==> src/rtl/fb_writer_pkg.sv <==
// Shared constants and types for the framebuffer writer: word format,
// default framebuffer geometry, FIFO entry layout and deserializer states.
package fb_writer_pkg;

    localparam int W          = 16;
    localparam int FRAC       = 6;
    localparam int WIDTH_DEF  = 320;
    localparam int HEIGHT_DEF = 240;
    localparam int AW_DEF     = 17;
    localparam int DEPTH_DEF  = 4;

    typedef struct packed {
        logic [AW_DEF-1:0] addr;
        logic [W-1:0]      color;
    } pix_entry_t;

    typedef enum logic [1:0] {
        DS_IDLE  = 2'd0,
        DS_SHIFT = 2'd1,
        DS_PUSH  = 2'd2
    } des_state_e;

endpackage

==> src/rtl/fb_writer_pixel_fifo.sv <==
// Synchronous pixel FIFO; the head entry comes straight from storage, so
// there is no combinational path from push to the read side.
module pixel_fifo
    import fb_writer_pkg::*;
#(
    parameter type entry_t = pix_entry_t,
    parameter int  DEPTH   = DEPTH_DEF
) (
    input  logic   CLK,
    input  logic   RST,
    input  logic   push_i,
    input  entry_t wdata_i,
    input  logic   pop_i,
    output entry_t rdata_o,
    output logic   full_o,
    output logic   empty_o
);

    localparam int PW = $clog2(DEPTH);

    // Extra pointer bit distinguishes full from empty when the indices match.
    logic [PW:0] wr_ptr_q, rd_ptr_q;
    entry_t      mem_q [DEPTH];
    logic        do_push, do_pop;

    assign empty_o = (wr_ptr_q == rd_ptr_q);
    assign full_o  = (wr_ptr_q[PW] != rd_ptr_q[PW]) &&
                     (wr_ptr_q[PW-1:0] == rd_ptr_q[PW-1:0]);
    assign do_pop  = pop_i && !empty_o;
    assign do_push = push_i && (!full_o || pop_i);
    assign rdata_o = mem_q[rd_ptr_q[PW-1:0]];

    // NOTE: sequential state uses non-blocking assignments so every register samples pre-edge values.
    always_ff @(posedge CLK or posedge RST) begin
        if (RST) begin
            wr_ptr_q <= '0;
            rd_ptr_q <= '0;
        end else begin
            if (do_push) wr_ptr_q <= wr_ptr_q + 1'b1;
            if (do_pop)  rd_ptr_q <= rd_ptr_q + 1'b1;
        end
    end

    // NOTE: storage is not reset; the pointers alone define which entries are live.
    always_ff @(posedge CLK) begin
        if (do_push) mem_q[wr_ptr_q[PW-1:0]] <= wdata_i;
    end

endmodule

==> src/rtl/fb_writer.sv <==
// Framebuffer writer: deserializes X/Y/colour lanes, bounds-checks the pixel,
// queues it and drives the valid/ready write port; reports triangle completion.
module fb_writer
    import fb_writer_pkg::*;
#(
    parameter int WIDTH  = WIDTH_DEF,
    parameter int HEIGHT = HEIGHT_DEF,
    parameter int AW     = AW_DEF,
    parameter int DEPTH  = DEPTH_DEF
) (
    input  logic          CLK,
    input  logic          RST,
    input  logic          PSTART,
    input  logic          VALID,
    input  logic          PX,
    input  logic          PY,
    input  logic          C,
    input  logic          DONE,
    output logic          WE,
    input  logic          WREADY,
    output logic [AW-1:0] WADDR,
    output logic [W-1:0]  WDATA,
    output logic          TRI_DONE,
    output logic          OVF,
    output logic          ERR
);

    localparam int                BW       = $clog2(W);
    localparam logic [BW-1:0]     LAST_BIT = BW'(W - 1);

    typedef struct packed {
        logic [AW-1:0] addr;
        logic [W-1:0]  color;
    } wr_entry_t;

    des_state_e    state_q;
    logic [BW-1:0] cnt_q;
    logic [W-1:0]  x_sr_q, y_sr_q, c_sr_q;
    logic          vflag_q, err_q;
    logic          pending_q, pending_d;
    logic          ovf_q, ovf_d;

    logic [W-1:0]  xi, yi;
    logic          in_bounds, push, pop, full, empty, tri_fire;
    wr_entry_t     push_entry, head;

    // Deserializer: a PSTART in PUSH starts the next word, mid-word it restarts and flags ERR.
    always_ff @(posedge CLK or posedge RST) begin
        if (RST) begin
            state_q <= DS_IDLE;
            cnt_q   <= '0;
            x_sr_q  <= '0;
            y_sr_q  <= '0;
            c_sr_q  <= '0;
            vflag_q <= 1'b0;
            err_q   <= 1'b0;
        end else begin
            if (PSTART || state_q == DS_SHIFT) begin
                x_sr_q <= {x_sr_q[W-2:0], PX};
                y_sr_q <= {y_sr_q[W-2:0], PY};
                c_sr_q <= {c_sr_q[W-2:0], C};
            end
            case (state_q)
                DS_SHIFT: begin
                    if (PSTART) begin
                        err_q   <= 1'b1;
                        cnt_q   <= BW'(1);
                        vflag_q <= VALID;
                    end else begin
                        cnt_q <= cnt_q + 1'b1;
                        if (cnt_q == LAST_BIT) state_q <= DS_PUSH;
                    end
                end
                default: begin
                    if (PSTART) begin
                        cnt_q   <= BW'(1);
                        vflag_q <= VALID;
                        state_q <= DS_SHIFT;
                    end else begin
                        state_q <= DS_IDLE;
                    end
                end
            endcase
        end
    end

    // Arithmetic shift floors negative coordinates; the sign test rejects them anyway.
    assign xi        = W'($signed(x_sr_q) >>> FRAC);
    assign yi        = W'($signed(y_sr_q) >>> FRAC);
    assign in_bounds = !x_sr_q[W-1] && (int'(xi) < WIDTH) &&
                       !y_sr_q[W-1] && (int'(yi) < HEIGHT);
    assign push_entry = '{addr: AW'(yi) * AW'(WIDTH) + AW'(xi), color: c_sr_q};
    assign push       = (state_q == DS_PUSH) && vflag_q && in_bounds;
    assign pop        = !empty && WREADY;

    pixel_fifo #(
        .entry_t (wr_entry_t),
        .DEPTH   (DEPTH)
    ) u_fifo (
        .CLK     (CLK),
        .RST     (RST),
        .push_i  (push),
        .wdata_i (push_entry),
        .pop_i   (pop),
        .rdata_o (head),
        .full_o  (full),
        .empty_o (empty)
    );

    // A DONE that coincides with the completion pulse is absorbed, never re-armed.
    assign tri_fire  = pending_q && (state_q == DS_IDLE) && empty;
    assign pending_d = tri_fire ? 1'b0 : (pending_q | DONE);
    assign ovf_d     = ovf_q | (push && full && !pop);

    always_ff @(posedge CLK or posedge RST) begin
        if (RST) begin
            pending_q <= 1'b0;
            ovf_q     <= 1'b0;
        end else begin
            pending_q <= pending_d;
            ovf_q     <= ovf_d;
        end
    end

    assign WE       = !empty;
    assign WADDR    = empty ? '0 : head.addr;
    assign WDATA    = empty ? '0 : head.color;
    assign TRI_DONE = tri_fire;
    assign OVF      = ovf_q;
    assign ERR      = err_q;

endmodule

==> config.mk <==
export PLATFORM = asap7
export DESIGN_NAME = fb_writer
export DESIGN_NICKNAME = d
export VERILOG_FILES = /design/src/rtl/fb_writer_pkg.sv /design/src/rtl/fb_writer_pixel_fifo.sv /design/src/rtl/fb_writer.sv
export SDC_FILE = /design/constraint.sdc
export NUM_CORES = 1
export LEC_CHECK = 0
export BUFFER_PORTS_ARGS = -buffer_cell BUFx2_ASAP7_75t_R
export CAP_MARGIN = 20
export CORE_MARGIN = 2
export CORE_UTILIZATION = 62
export CORNER = TC
export DETAILED_ROUTE_END_ITERATION = 12
export HOLD_SLACK_MARGIN = 2.0
export PLACE_DENSITY = 0.82
export SYNTH_ARGS = -nofsm -noshare
export SYNTH_HDL_FRONTEND = slang
export SYNTH_HIERARCHICAL = 1
export SYNTH_MINIMUM_KEEP_SIZE = 0
export SYNTH_SLANG_ARGS = --single-unit
==> constraint.sdc <==
# times in ps, capacitances in fF
create_clock -name CLK -period 1120 [get_ports CLK]
set_input_delay 168 -clock CLK [delete_from_list [all_inputs] [get_ports CLK]]
set_output_delay 168 -clock CLK [all_outputs]
set_load 2 [all_outputs]
==> asap7_excerpts/config.mk <==
# From asap7/config.mk (excerpt)
# A value set with ?= is a default, which the design's own settings replace.
export DONT_USE_CELLS          = *x1p*_ASAP7* *xp*_ASAP7*
export DONT_USE_CELLS          += SDF* ICG*
export IO_PLACER_H             ?= M4
export IO_PLACER_V             ?= M5
export PLACE_DENSITY ?= 0.60
export MIN_ROUTING_LAYER       ?= M2
export MIN_CLK_ROUTING_LAYER   ?= M4
export MAX_ROUTING_LAYER       ?= M7
==> asap7_excerpts/tech.lef <==
# From asap7/lef/asap7_tech_1x_201209.lef (excerpt)
LAYER M2
  TYPE ROUTING ;
  DIRECTION HORIZONTAL ;
  WIDTH 0.018 ;
  PITCH 0.045 0.036 ;
END M2
LAYER M3
  TYPE ROUTING ;
  DIRECTION VERTICAL ;
  PITCH 0.036 ;
  WIDTH 0.018 ;
END M3
LAYER M4
  TYPE ROUTING ;
  DIRECTION HORIZONTAL ;
  PITCH 0.048 ;
  WIDTH 0.024 ;
END M4
LAYER M5
  TYPE ROUTING ;
  DIRECTION VERTICAL ;
  PITCH 0.048 ;
  WIDTH 0.024 ;
END M5
LAYER M6
  TYPE ROUTING ;
  DIRECTION HORIZONTAL ;
  PITCH 0.064 ;
  WIDTH 0.032 ;
END M6
LAYER M7
  TYPE ROUTING ;
  DIRECTION VERTICAL ;
  PITCH 0.064 ;
  WIDTH 0.032 ;
  TYPE ROUTING ;
  DIRECTION VERTICAL ;
END M7
# From asap7/lef/asap7sc7p5t_28_R_1x_220121a.lef (excerpt)
SITE asap7sc7p5t
  CLASS CORE ;
  SIZE 0.054 BY 0.270 ;
END asap7sc7p5t
==> asap7_excerpts/setRC.tcl <==
# From asap7/setRC.tcl (excerpt)
# kohm/um and fF/um, for estimates until the routed wires are extracted.
set_layer_rc -layer M2 -resistance 4.62311E-02 -capacitance 1.84542E-01
set_layer_rc -layer M3 -resistance 3.63251E-02 -capacitance 1.53955E-01
set_layer_rc -layer M4 -resistance 2.03083E-02 -capacitance 1.89434E-01
set_layer_rc -layer M5 -resistance 1.93005E-02 -capacitance 1.71593E-01
set_layer_rc -layer M6 -resistance 1.18619E-02 -capacitance 1.76146E-01
set_layer_rc -layer M7 -resistance 1.25311E-02 -capacitance 1.47030E-01
set_wire_rc -signal -resistance 3.23151E-02 -capacitance 1.73323E-01
set_wire_rc -clock -resistance 5.13971E-02 -capacitance 1.44549E-01
==> asap7_excerpts/cells.lib <==
/* An excerpt, not the whole library; the values are those that the flow read. It holds, for a
   selection of cell families, the type with the most total area after synthesis (run 1). Some cells
   of the worst setup path after synthesis (run 1) are included. Some of that path's arcs have their
   delay table, with only the index points near the path's slews and loads. Of an arc's conditions,
   only those that set its delay on the path are kept. Units and nominal conditions, the same in
   each file, are given once. Everything else is left out. */
/* asap7/lib/NLDM/asap7sc7p5t_AO_RVT_TT_nldm_211120.lib.gz */
library (asap7sc7p5t_AO_RVT_TT_nldm_211120) {
  delay_model : table_lookup;
  capacitive_load_unit (1,ff);
  leakage_power_unit : "1pW";
  time_unit : "1ps";
  voltage_unit : "1V";
  nom_temperature : 25;
  nom_voltage : 0.7;
  operating_conditions (PVT_0P7V_25C) {
    process : 1;
    temperature : 25;
    voltage : 0.7;
  }
  cell (AO21x1_ASAP7_75t_R) {
    area : 0.08748;
    leakage_power () {
      value : 121.333;
    }
    pin (Y) {
      direction : output;
      function : "(A1 * A2) + (B)";
    }
    pin (A1) {
      direction : input;
      capacitance : 0.556025;
    }
    pin (A2) {
      direction : input;
      capacitance : 0.57002;
    }
    pin (B) {
      direction : input;
      capacitance : 0.570737;
    }
  }
}
/* asap7/lib/NLDM/asap7sc7p5t_INVBUF_RVT_TT_nldm_220122.lib.gz */
library (asap7sc7p5t_INVBUF_RVT_TT_nldm_211120) {
  lu_table_template (delay_template_7x7_x1) {
    variable_1 : input_net_transition;
    variable_2 : total_output_net_capacitance;
  }
  cell (BUFx6f_ASAP7_75t_R) {
    area : 0.1458;
    pin (Y) {
      direction : output;
      function : "A";
      timing () {
        related_pin : "A";
        timing_sense : positive_unate;
        timing_type : combinational;
        cell_rise (delay_template_7x7_x1) {
          index_1 ("20, 40");
          index_2 ("2.88, 5.76, 11.52");
          values ( \
            "19.7255, 22.1322, 26.3731", \
            "24.7103, 27.1907, 31.4782" \
          );
        }
      }
    }
    pin (A) {
      direction : input;
      capacitance : 1.20287;
    }
  }
}
/* asap7/lib/NLDM/asap7sc7p5t_OA_RVT_TT_nldm_211120.lib.gz */
library (asap7sc7p5t_OA_RVT_TT_nldm_211120) {
  lu_table_template (delay_template_7x7_x1) {
    variable_1 : input_net_transition;
    variable_2 : total_output_net_capacitance;
  }
  cell (OA21x2_ASAP7_75t_R) {
    area : 0.10206;
    leakage_power () {
      value : 177.822;
    }
    pin (Y) {
      direction : output;
      function : "(A1 * B) + (A2 * B)";
    }
    pin (A1) {
      direction : input;
      capacitance : 0.554684;
    }
    pin (A2) {
      direction : input;
      capacitance : 0.584891;
    }
    pin (B) {
      direction : input;
      capacitance : 0.572654;
    }
  }
  cell (OA22x2_ASAP7_75t_R) {
    area : 0.1458;
    pin (Y) {
      direction : output;
      function : "(A1 * B1) + (A1 * B2) + (A2 * B1) + (A2 * B2)";
      timing () {
        related_pin : "A2";
        timing_sense : positive_unate;
        timing_type : combinational;
        when : "(!A1 * B1 * !B2)";
        cell_fall (delay_template_7x7_x1) {
          index_1 ("5, 10, 20");
          index_2 ("1.44, 2.88, 5.76");
          values ( \
            "24.7057, 28.3546, 34.2931", \
            "26.0305, 29.6791, 35.6188", \
            "29.2246, 32.8617, 38.8268" \
          );
        }
      }
    }
    pin (A1) {
      direction : input;
      capacitance : 0.547235;
    }
    pin (A2) {
      direction : input;
      capacitance : 0.585863;
    }
    pin (B1) {
      direction : input;
      capacitance : 0.500152;
    }
    pin (B2) {
      direction : input;
      capacitance : 0.554659;
    }
  }
}
/* asap7/lib/NLDM/asap7sc7p5t_SEQ_RVT_TT_nldm_220123.lib */
library (asap7sc7p5t_SEQ_RVT_TT_nldm_220123) {
  cell (DFFHQNx1_ASAP7_75t_R) {
    area : 0.2916;
    leakage_power () {
      value : 229.737;
    }
    pin (QN) {
      direction : output;
      function : "IQN";
    }
    pin (CLK) {
      direction : input;
      capacitance : 0.474736;
    }
    pin (D) {
      direction : input;
      capacitance : 0.558822;
    }
    ff (IQN,IQNN) {
      clocked_on : "CLK";
      next_state : "!D";
    }
  }
}
/* asap7/lib/NLDM/asap7sc7p5t_SIMPLE_RVT_TT_nldm_211120.lib.gz */
library (asap7sc7p5t_SIMPLE_RVT_TT_nldm_211120) {
  lu_table_template (delay_template_7x7_x1) {
    variable_1 : input_net_transition;
    variable_2 : total_output_net_capacitance;
  }
  cell (OR2x2_ASAP7_75t_R) {
    area : 0.08748;
    pin (Y) {
      direction : output;
      function : "(A) + (B)";
      timing () {
        related_pin : "A";
        timing_sense : positive_unate;
        timing_type : combinational;
        cell_fall (delay_template_7x7_x1) {
          index_1 ("10, 20");
          index_2 ("1.44, 2.88, 5.76");
          values ( \
            "24.6665, 28.09, 33.7801", \
            "27.2694, 30.695, 36.3814" \
          );
        }
      }
    }
    pin (A) {
      direction : input;
      capacitance : 0.506717;
    }
    pin (B) {
      direction : input;
      capacitance : 0.520764;
    }
  }
  cell (XNOR2x1_ASAP7_75t_R) {
    area : 0.17496;
    pin (Y) {
      direction : output;
      function : "(A * B) + (!A * !B)";
      timing () {
        related_pin : "A";
        timing_sense : negative_unate;
        timing_type : combinational;
        when : "!B";
        cell_rise (delay_template_7x7_x1) {
          index_1 ("5, 10, 20");
          index_2 ("1.44, 2.88");
          values ( \
            "12.9809, 18.6504", \
            "14.4858, 20.2449", \
            "17.8738, 23.5471" \
          );
        }
      }
    }
    pin (A) {
      direction : input;
      capacitance : 1.51956;
    }
    pin (B) {
      direction : input;
      capacitance : 1.51635;
    }
  }
}
* Word level (Yosys, flattened, before mapping)
Memories as Yosys holds them, arrays and structs flattened.
Cells that the tools add are included.
** Storage, ports and cells
- Flip-flop bits (word level) :: 64
- Memories kept :: 1
- Bits in writable memories :: 132
- Output and inout port bits :: 37
** Cells by class
- Multiply operators :: 1
- Add/sub/neg operators :: 4
- Multiplexer cells :: 12
- Reduce and logical (&&, ||, !) cells :: 24
- Equality and inequality tests :: 8
- Bitwise logic cells :: 2
- Magnitude comparators :: 2
** Memories
- u_fifo.mem_q :: depth 4, bits a word 33, rd ports 1, clocked after memory_dff 0, wr ports 1, RTL line fb_writer_pixel_fifo.sv:23 : entry_t mem_q [DEPTH];
** Operator list (number)
- $add 17x16->17 :: 1
- $mux 17 :: 1
- $lt 16x8->1 const B :: 1
- $lt 16x9->1 const B :: 1
- $mul 16x3->11 const B :: 1
- $mux 16 :: 1
- $logic_and 1x1->1 :: 13
- $mux 4 :: 3
- $add 3x1->3 const B :: 2
- $mux 2 :: 3
- $logic_not 1->1 :: 5
- $add 4x1->4 const B :: 1
- $eq 4x4->1 const B :: 1
- $mux 1 :: 4
- $reduce_and 2->1 :: 2
- $eq 3x3->1 :: 1
- $eq 2x1->1 const B :: 1
- $eq 2x2->1 :: 1
- $eq 2x2->1 const B :: 1
- $logic_not 2->1 :: 1
- $logic_or 1x1->1 :: 2
- $ne 2x1->1 const B :: 1
- $ne 2x2->1 const B :: 1
- $or 1x1->1 :: 2
- 2 further kinds :: 2

* Depth between registers and ports, before layout
Gate-level depths: netlist (run 1).
- Word-level depth :: 8
- Mapped depth :: 14
- Mapped depth without buffers :: 13

* Hierarchy
Netlist (run 1), hierarchy kept.
** By module, submodules not included
- pixel_fifo :: sequential area each 40.766 sq um, area an instance 94.070 sq um, cells each 736, instances 1
- fb_writer :: sequential area each 21.987 sq um, area an instance 53.552 sq um, cells each 390, instances 1

* Worst setup path after synthesis (run 1)
Ideal clock, no wire load.
- Path type :: reg-to-reg
- Start :: register y_sr_q[9]
- End :: memory u_fifo/mem_q[0][32] in the netlist's numbering
- Arrival time :: 490.1 ps
- Stages on the path, launching flop included :: 14
- Clock period less this slack :: 507.1 ps
- Slack :: 612.9 ps
- Required time :: 1103.0 ps
- Setup time :: 17.0 ps
- Cells stage by stage :: DFFASRHQNx1 -> BUFx6f -> XNOR2x2 -> OR2x2 -> INVx1 -> FAx1 -> OR4x1 -> OA211x2 -> OR3x1 -> OA21x2 -> OA22x2 -> XNOR2x1 -> AND3x1 -> AO21x2
** RTL lines
- start: declaration :: RTL line fb_writer.sv:38 : logic [W-1:0] x_sr_q, y_sr_q, c_sr_q;
- start signal: assignment :: RTL line fb_writer.sv:60 : y_sr_q <= {y_sr_q[W-2:0], PY};
- end: declaration :: RTL line fb_writer_pixel_fifo.sv:23

* Worst setup path in the final report (run 1)
- Start :: register u_fifo.rd_ptr_q[1]
- End :: register u_fifo.wr_ptr_q[1]
** Between the ends
- Longest elaborated chain between the ends :: 5
- Elaborated cells between the ends (all ways) :: 8
** RTL lines
- start: declaration :: RTL line fb_writer_pixel_fifo.sv:22 : logic [PW:0] wr_ptr_q, rd_ptr_q;
- start signal: assignment :: RTL line fb_writer_pixel_fifo.sv:40 : if (do_pop) rd_ptr_q <= rd_ptr_q + 1'b1;
- $eq 3x3->1 :: RTL line fb_writer_pixel_fifo.sv:26 : assign empty_o = (wr_ptr_q == rd_ptr_q);
- named net empty :: RTL line fb_writer.sv:44 : logic in_bounds, push, pop, full, empty, tri_fire;
- $logic_not 1->1 :: RTL line fb_writer.sv:94 : assign pop = !empty && WREADY;
- $logic_and 1x1->1 :: RTL line fb_writer.sv:94
- named net pop :: RTL line fb_writer.sv:44
- $logic_or 1x1->1 :: RTL line fb_writer_pixel_fifo.sv:30 : assign do_push = push_i && (!full_o || pop_i);
- $logic_and 1x1->1 :: RTL line fb_writer_pixel_fifo.sv:30
- end signal: assignment :: RTL line fb_writer_pixel_fifo.sv:39 : if (do_push) wr_ptr_q <= wr_ptr_q + 1'b1;
- end: declaration :: RTL line fb_writer_pixel_fifo.sv:22
The timed path passes the listed nets, and every way through them passes these cells.
A chain may end at the register's enable or synchronous reset.

* The excerpt's cells in the synthesized netlist (run 1)
** Cells by type
- DFFHQNx1 :: number 132, area 38.491 sq um
- AO21x1 :: number 147, area 12.860 sq um
- OA21x2 :: number 75, area 7.654 sq um
- BUFx6f :: number 5, area 0.729 sq um
- XNOR2x1 :: number 4, area 0.700 sq um
- OR2x2 :: number 7, area 0.612 sq um
- OA22x2 :: number 3, area 0.437 sq um
- types not in the excerpt (28) :: number 753, area 86.139 sq um
- all cells :: number 1126, area 147.622 sq um

* Slew, load and delay along the worst setup path after synthesis (run 1)
Ideal clock, no wire load.
** Launch
- Path type :: reg-to-reg
- Clock arrival at the launching flip-flop :: 0.0 ps
** Arc by arc
- DFFASRHQNx1 :: arc CLK to QN, edges rise to rise, slew at the input 0.0 ps, fanout 1, load 1.20 fF, cell delay 53.0 ps, output arrival 53.0 ps
- BUFx6f :: arc A to Y, edges rise to rise, slew at the input 23.9 ps, fanout 10, load 7.64 fF, cell delay 24.5 ps, output arrival 77.5 ps
- XNOR2x2 :: arc B to Y, edges rise to fall, slew at the input 15.8 ps, fanout 2, load 1.48 fF, cell delay 37.2 ps, output arrival 114.8 ps
- OR2x2 :: arc A to Y, edges fall to fall, slew at the input 12.7 ps, fanout 1, load 0.62 fF, cell delay 23.4 ps, output arrival 138.2 ps
- INVx1 :: arc A to Y, edges fall to rise, slew at the input 8.5 ps, fanout 1, load 1.49 fF, cell delay 11.3 ps, output arrival 149.5 ps
- FAx1 :: arc CI to SN, edges rise to fall, slew at the input 15.8 ps, fanout 7, load 4.25 fF, cell delay 106.4 ps, output arrival 255.9 ps
- OR4x1 :: arc A to Y, edges fall to fall, slew at the input 87.1 ps, fanout 1, load 0.39 fF, cell delay 48.6 ps, output arrival 304.5 ps
- OA211x2 :: arc B to Y, edges fall to fall, slew at the input 13.2 ps, fanout 5, load 3.57 fF, cell delay 43.5 ps, output arrival 347.9 ps
- OR3x1 :: arc B to Y, edges fall to fall, slew at the input 23.3 ps, fanout 1, load 0.58 fF, cell delay 31.0 ps, output arrival 379.0 ps
- OA21x2 :: arc A2 to Y, edges fall to fall, slew at the input 11.2 ps, fanout 1, load 0.59 fF, cell delay 23.4 ps, output arrival 402.4 ps
- OA22x2 :: arc A2 to Y, edges fall to fall, slew at the input 8.5 ps, fanout 1, load 1.52 fF, cell delay 25.8 ps, output arrival 428.2 ps
- XNOR2x1 :: arc A to Y, edges fall to rise, slew at the input 12.4 ps, fanout 4, load 2.29 fF, cell delay 18.7 ps, output arrival 446.9 ps
- AND3x1 :: arc A to Y, edges rise to rise, slew at the input 27.7 ps, fanout 1, load 0.57 fF, cell delay 27.1 ps, output arrival 474.0 ps
- AO21x2 :: arc B to Y, edges rise to rise, slew at the input 11.9 ps, fanout 1, load 0.56 fF, cell delay 16.0 ps, output arrival 490.1 ps
** End of the path
- Arrival time :: 490.1 ps
- Required time :: 1103.0 ps
- Slack :: 612.9 ps

==> run metrics, run 1 <==
top_reg_cell synth=DFFHQNx1; CTS H-Tree Depth=4; DRT M2 WL=998 um; routed wl M4=between 200 and 250 um; Power per Cell Area=about 4400 nW/um2; most common cell in the synthesized netlist=AO21x1; number of global-route vias before repair=8794; status=complete, no violations; Syn. warnings=33; Std-Cell Rows=56; Worst-path clk slew=roughly 19 ps; post-route clock period utilization=around two thirds; Die Width=19.4 um; Final ANT Viol Nets=0; Yosys cell types=35; max frequency=1320 MHz; Gate power share=44.7%; RSZ-0062 raised after global routing=false; final hold violation count=0; core box area=232 um2; PortBufs=45; register area=between 60 and 70 um2; 1st-iter DRT viols=391; Commonest cells post-synth=AO21x1, DFFHQNx1, INVx1, AOI21x1, OA21x2; Seq pwr share=30.2%; Nets=1187; CTS buffer count=17; FILL cells=1193; GRT Overall Usage=approximately 8.5%; ANT cells=0; detailed-route DRC error count=0; Fin Setup TNS=0 ps; CTS tree=built; gpl congestion=0.537; clock sinks=196; Slew HR=about 3%; Critical Path Source Type=flop; Syn Area/Cell=0.131 um2; Final Max Slew Viols=0; top post-synthesis cells by area=DFFHQNx1, DFFASRHQNx1, AO21x1; Yosys reg bits=196; DP HPWL=between 1500 and 2000 um; Synth top area share=between 20% and 30%; Req. time, crit path=1191 ps; first-pass iteration count of the detailed router=4; skew final=7.16 ps; starting density of the core=63.7%; Synth Cell Area=148 um2; Arr. time, crit path=831 ps; Pwr Total=688 uW; reg2reg setup slack=360 ps; routed via count=9557; Skew-Pair Late Insertion Delay=88 ps; max-cap check violation count=0; Post-Route WL=between 2000 and 3000 um; pin count of the biggest net entering global routing=137; WL/cell=2.07 um; async set-reset flop share out of synthesis=32.7%; post-synthesis instance total=1126; global-route wire length before repair=4320 um; CTS resizes=0; post-layout minimum cycle time=760 ps; Worst Setup End Kind=flop; Clock Power Share=25.1%; internal power=433 uW; CP Class=flop to flop; area of the multi-input gates=72.3 um2; gr ovfl total=0; post-layout util=67.9%; Switching Share=37.1%; Max Root-Sink Buffers=2; sequential share of the synthesized area=42.5%; Critical Path Fanout Max=136; Worst Tran Pin Value=310 ps; cell taking the most area after synthesis=DFFHQNx1; peak supply drop=~2.2 mV; Min Hold Slack=56.9 ps; Die H=roughly 19 um; IO Count=46; count of final setup violators=0; Hold Crit Class=flop to flop; # hold bufs at CTS=0; root buf cell=BUFx4; via density per instance=7.36; postcts setup bufs=0; M3 wire length=about 1400 um; die area=378 um2; share of layout cells above drive strength 1=between 20 and 30%; Psw=about 260 uW; Leak=between 0.1 and 0.15 uW; synthesis-to-finish area growth=6.61%
cells by family after synthesis:
group,count (synthesis),share of synthesized area [%]
AOI/OAI and AO/OA,373,25.7
and+or+nand+nor,295,17.8
buffers and inverters,211,8.44
DFF,196,42.5
xor gates and xnor gates,43,4.71
adders and majority gates,6,0.731
other,2,0.0593
routing by layer:
layer	track usage, %	vias up	part of all wire [%]
M7	0	-	0
M6	0	0	0
M5	1.22	0	1.3
M4	1.92	53	8.7
M3	18.7	505	53
M2	19.1	5256	37
M1	-	3743	-
power by group through the flow:
stage | logic [uW] | registers, uW | clock network (uW)
5_1_grt | 320 | 208 | 179
3_5_place_dp | 307 | 215 | 0
2_1_floorplan | 260 | 212 | 0
6_report | 307 | 208 | 173
4_1_cts | 308 | 208 | 173
3_3_place_gp | 305 | 215 | 0
area by class of cell:
cell class	count	area share, %
clock buffer	18	2.42
clock inverter	14	1.71
inverter	123	3.43
multi-input combinational	717	46.0
sequential	196	39.9
tap	112	2.08
tie	64	1.78
timing repair buffer	55	2.75
cell usage in the layout, fill, tap and decap left out, drive strengths merged, types with 12 or more instances in the layout:
master,synthesis,layout
AND2,55,55
AND3,41,41
AO21,176,176
AOI21,79,79
BUF,88,73
DFFASRHQN,64,64
DFFHQN,132,132
INV,123,133
NAND2,75,75
NOR2,50,50
OA21,75,75
OA211,36,36
OR3,45,45
TIEHI,2,64
XNOR2,31,31
XOR2,12,12
flip-flops by register name (all words and copies together) (netlist names), 2 cells and up:
name and count:
c_sr_q 16, u_fifo/wr_ptr_q 3, cnt_q 4, u_fifo/rd_ptr_q 3, x_sr_q 16, u_fifo/mem_q 132, state_q 2, y_sr_q 16
through the flow:
step                      instances  setup slack (ps)  cell area (um2)
after floorplan                1188               613              150
after global placement         1267               461              151
after detailed placement       1267               454              151
after CTS                      1299               451              157
after global routing           1299               424              157
final                          1299               360              157
critical path: stages (launching register included):
cell and delay (ps):
DFFASRHQNx1 62, BUFx10 42, XOR2x2 65, OR3x1 40
INVx1 18, INVx1 87, AND2x2 67, OR4x1 83
BUFx6f 73, AND3x1 51, XNOR2x2 31
final timing paths:
path,startpoint,to,cells past startpoint
max reg2reg,u_fifo/rd_ptr_q[1],u_fifo/wr_ptr_q[1],10
min reg2reg,y_sr_q[3],y_sr_q[3],1
max,u_fifo/rd_ptr_q[1],u_fifo/wr_ptr_q[1],10
max in group asynchronous,RST,x_sr_q[6],3
min in group asynchronous,RST,u_fifo/rd_ptr_q[2],2
min,y_sr_q[3],y_sr_q[3],1
Note: power is estimated with default switching activity, not from simulation.
==> inputs of run 2 (changes only) <==
CORE_UTILIZATION = 56   (was 62)
PLACE_DENSITY = 0.78   (was 0.82)
clock period = 630 ps   (was 1120 ps; I/O delays follow)
==> run 2 against run 1 <==
Net effect:
- cell area rose by 1.2%
- combinational power increased by 78%
- first-iteration DRC count fell by 34%
- core utilization down 6.0 points
- setup slack worse by 300 ps
- die area up 8.5%
- final cell count grew 0.85%
- clock skew is 0.75 ps lower
- non-clock buffer count increased by 5
- critical path type is now flop to output port
- largest cell class unchanged
- highest routed layer unchanged
==> run metrics, run 2 (synthesized netlist as in run 1, its figures left out) <==
ANT cells=0 (unchanged); peak supply drop=10.0 mV (was 2.20 mV); FILL cells=1326 (was 1193); routed via count=9646 (was 9557); root buf cell=BUFx4 (unchanged); PortBufs=45 (unchanged); Critical Path Fanout Max=35 (was 136); Fin Setup TNS=0 ps (unchanged); Slew HR=18.9% (was 3.01%); CTS resizes=0 (unchanged); CTS tree=built (unchanged); Hold Crit Class=input pin to async pin (was flop to flop); Critical Path Source Type=flop (unchanged); CTS buffer count=17 (unchanged); Nets=1192 (was 1187); Post-Route WL=2730 um (was 2690 um); gpl congestion=0.545 (was 0.537); register area=62.8 um2 (unchanged); GRT Overall Usage=8.04% (was 8.51%); postcts setup bufs=0 (unchanged); Power per Cell Area=7790 nW/um2 (was 4370 nW/um2); DP HPWL=1660 um (was 1640 um); max frequency=1740 MHz; Worst Setup End Kind=output port (was flop); post-layout minimum cycle time=~570 ps; final hold violation count=0 (unchanged); RSZ-0062 raised after global routing=false (unchanged); starting density of the core=57.4% (was 63.7%); Slowest-stage cell, CP=INVx1 (unchanged); max reg flops=132 (unchanged); synthesis-to-finish area growth=7.84% (was 6.61%); IO Count=46 (unchanged); Skew-Pair Late Insertion Delay=87 ps (was 88 ps); Final Cell Area=159 um2 (was 157 um2); Req. time, crit path=536 ps (was 1191 ps); Max Root-Sink Buffers=2 (unchanged); Worst path max stage delay=70 ps (was 87 ps); Die H=20.2 um (was 19.4 um); clock sinks=196 (unchanged); skew final=6.41 ps (was 7.16 ps); number of global-route vias before repair=8763 (was 8794); pin count of the biggest net entering global routing=136 (was 137); Final Max Slew Viols=0 (unchanged); WL/cell=2.09 um (was 2.07 um); count of final setup violators=0 (unchanged); Arr. time, crit path=480 ps (was 831 ps); first-pass iteration count of the detailed router=4 (unchanged); most common cell after layout, fill and taps aside=AO21x1 (unchanged); die area=409 um2 (was 378 um2); Std-Cell Rows=59 (was 56); Final ANT Viol Nets=0 (unchanged); post-route clock period utilization=91.2%; CP cell instances=BUFx3 -> INVx1 -> BUFx3 -> OA211x2 -> AO21x1 -> AND2x2 -> BUFx2 (was BUFx10 -> XOR2x2 -> OR3x1 -> INVx1 -> INVx1 -> AND2x2 -> OR4x1 -> BUFx6f -> AND3x1 -> XNOR2x2); global-route wire length before repair=4400 um (was 4320 um); Worst-path clk slew=20 ps (was 19 ps); 1st-iter DRT viols=259 (was 391); detailed-route DRC error count=0 (unchanged); Worst Tran Pin Value=260 ps (was 310 ps); most frequent cells in the layout=AO21x1, DFFHQNx1, INVx1 (unchanged); Die Width=20.2 um (was 19.4 um); core box area=257 um2 (was 232 um2); via density per instance=7.36 (about the same); gr ovfl total=0 (unchanged); CP Class=flop to output port (was flop to flop); DP Area=151 um2 (about the same); area of the multi-input gates=72.3 um2 (unchanged); Worst path most repeated cell=BUFx3 (was INVx1); max-cap check violation count=0 (unchanged); # hold bufs at CTS=0 (unchanged); status=complete, no violations (unchanged); share of layout cells above drive strength 1=28.7% (was 28.4%); Leak=0.133 uW (was 0.132 uW); CTS H-Tree Depth=4 (unchanged)
## run 2: critical path: cells and delay by family, from the launching register on
kind	cells	cell delay [ps]
buf+inv	4	209
compound gates	2	81
flops	1	66
simple gates	1	22
## run 2: power by group
group          internal, uW  switching (uW)  total (uW)
Sequential              357            12.2         369
Combinational           265             281         547
Clock                   163             162         325
Total                   785             456        1240
## run 2: cell type report
type | count | area share [%]
clock inverters | 12 | 2.14
inverters | 123 | 3.39
clock buffers | 20 | 2.74
multi-input cells | 717 | 45.4
tie cells | 64 | 1.76
flip-flops and latches | 196 | 39.4
repair buffers | 60 | 2.96
well taps | 118 | 2.16
## run 2: through the flow
stage | worst slack, ps | utilization [%] | hold WS, ps | cells | power (uW)
2_1_floorplan | 123 | - | 55.3 | 1188 | 839
3_3_place_gp | 82.3 | 58.9 | 56.6 | 1278 | 927
3_5_place_dp | 76.6 | 58.9 | 57.2 | 1278 | 930
4_1_cts | 64.4 | 61.9 | 15.2 | 1310 | 1250
5_1_grt | 37.4 | 61.9 | 11.9 | 1310 | 1280
6_report | 55.7 | 61.9 | 14.1 | 1310 | 1240
## run 2: layer usage
metal  up-vias  routed length, um  global-route usage [%]
M1        3757                  -                       -
M2        5291               1050                    19.1
M3         550               1380                    16.7
M4          48                264                    1.80
M5           0                 32                    1.33
M6           0                  0                       0
M7           -                  0                       0
## run 2: final timing paths
kind                               startpoint                   to  slack (ps)  cells past startpoint
hold / removal                            RST   u_fifo/rd_ptr_q[1]          14                      2
setup / recovery           u_fifo/rd_ptr_q[0]            WADDR[16]          56                      7
setup reg to reg                    y_sr_q[8]  u_fifo/mem_q[3][32]          69                     12
hold reg to reg                     y_sr_q[4]            y_sr_q[4]          56                      1
min in group CLK                         DONE            pending_q          25                      3
max in group asynchronous                 RST           y_sr_q[13]         485                      3
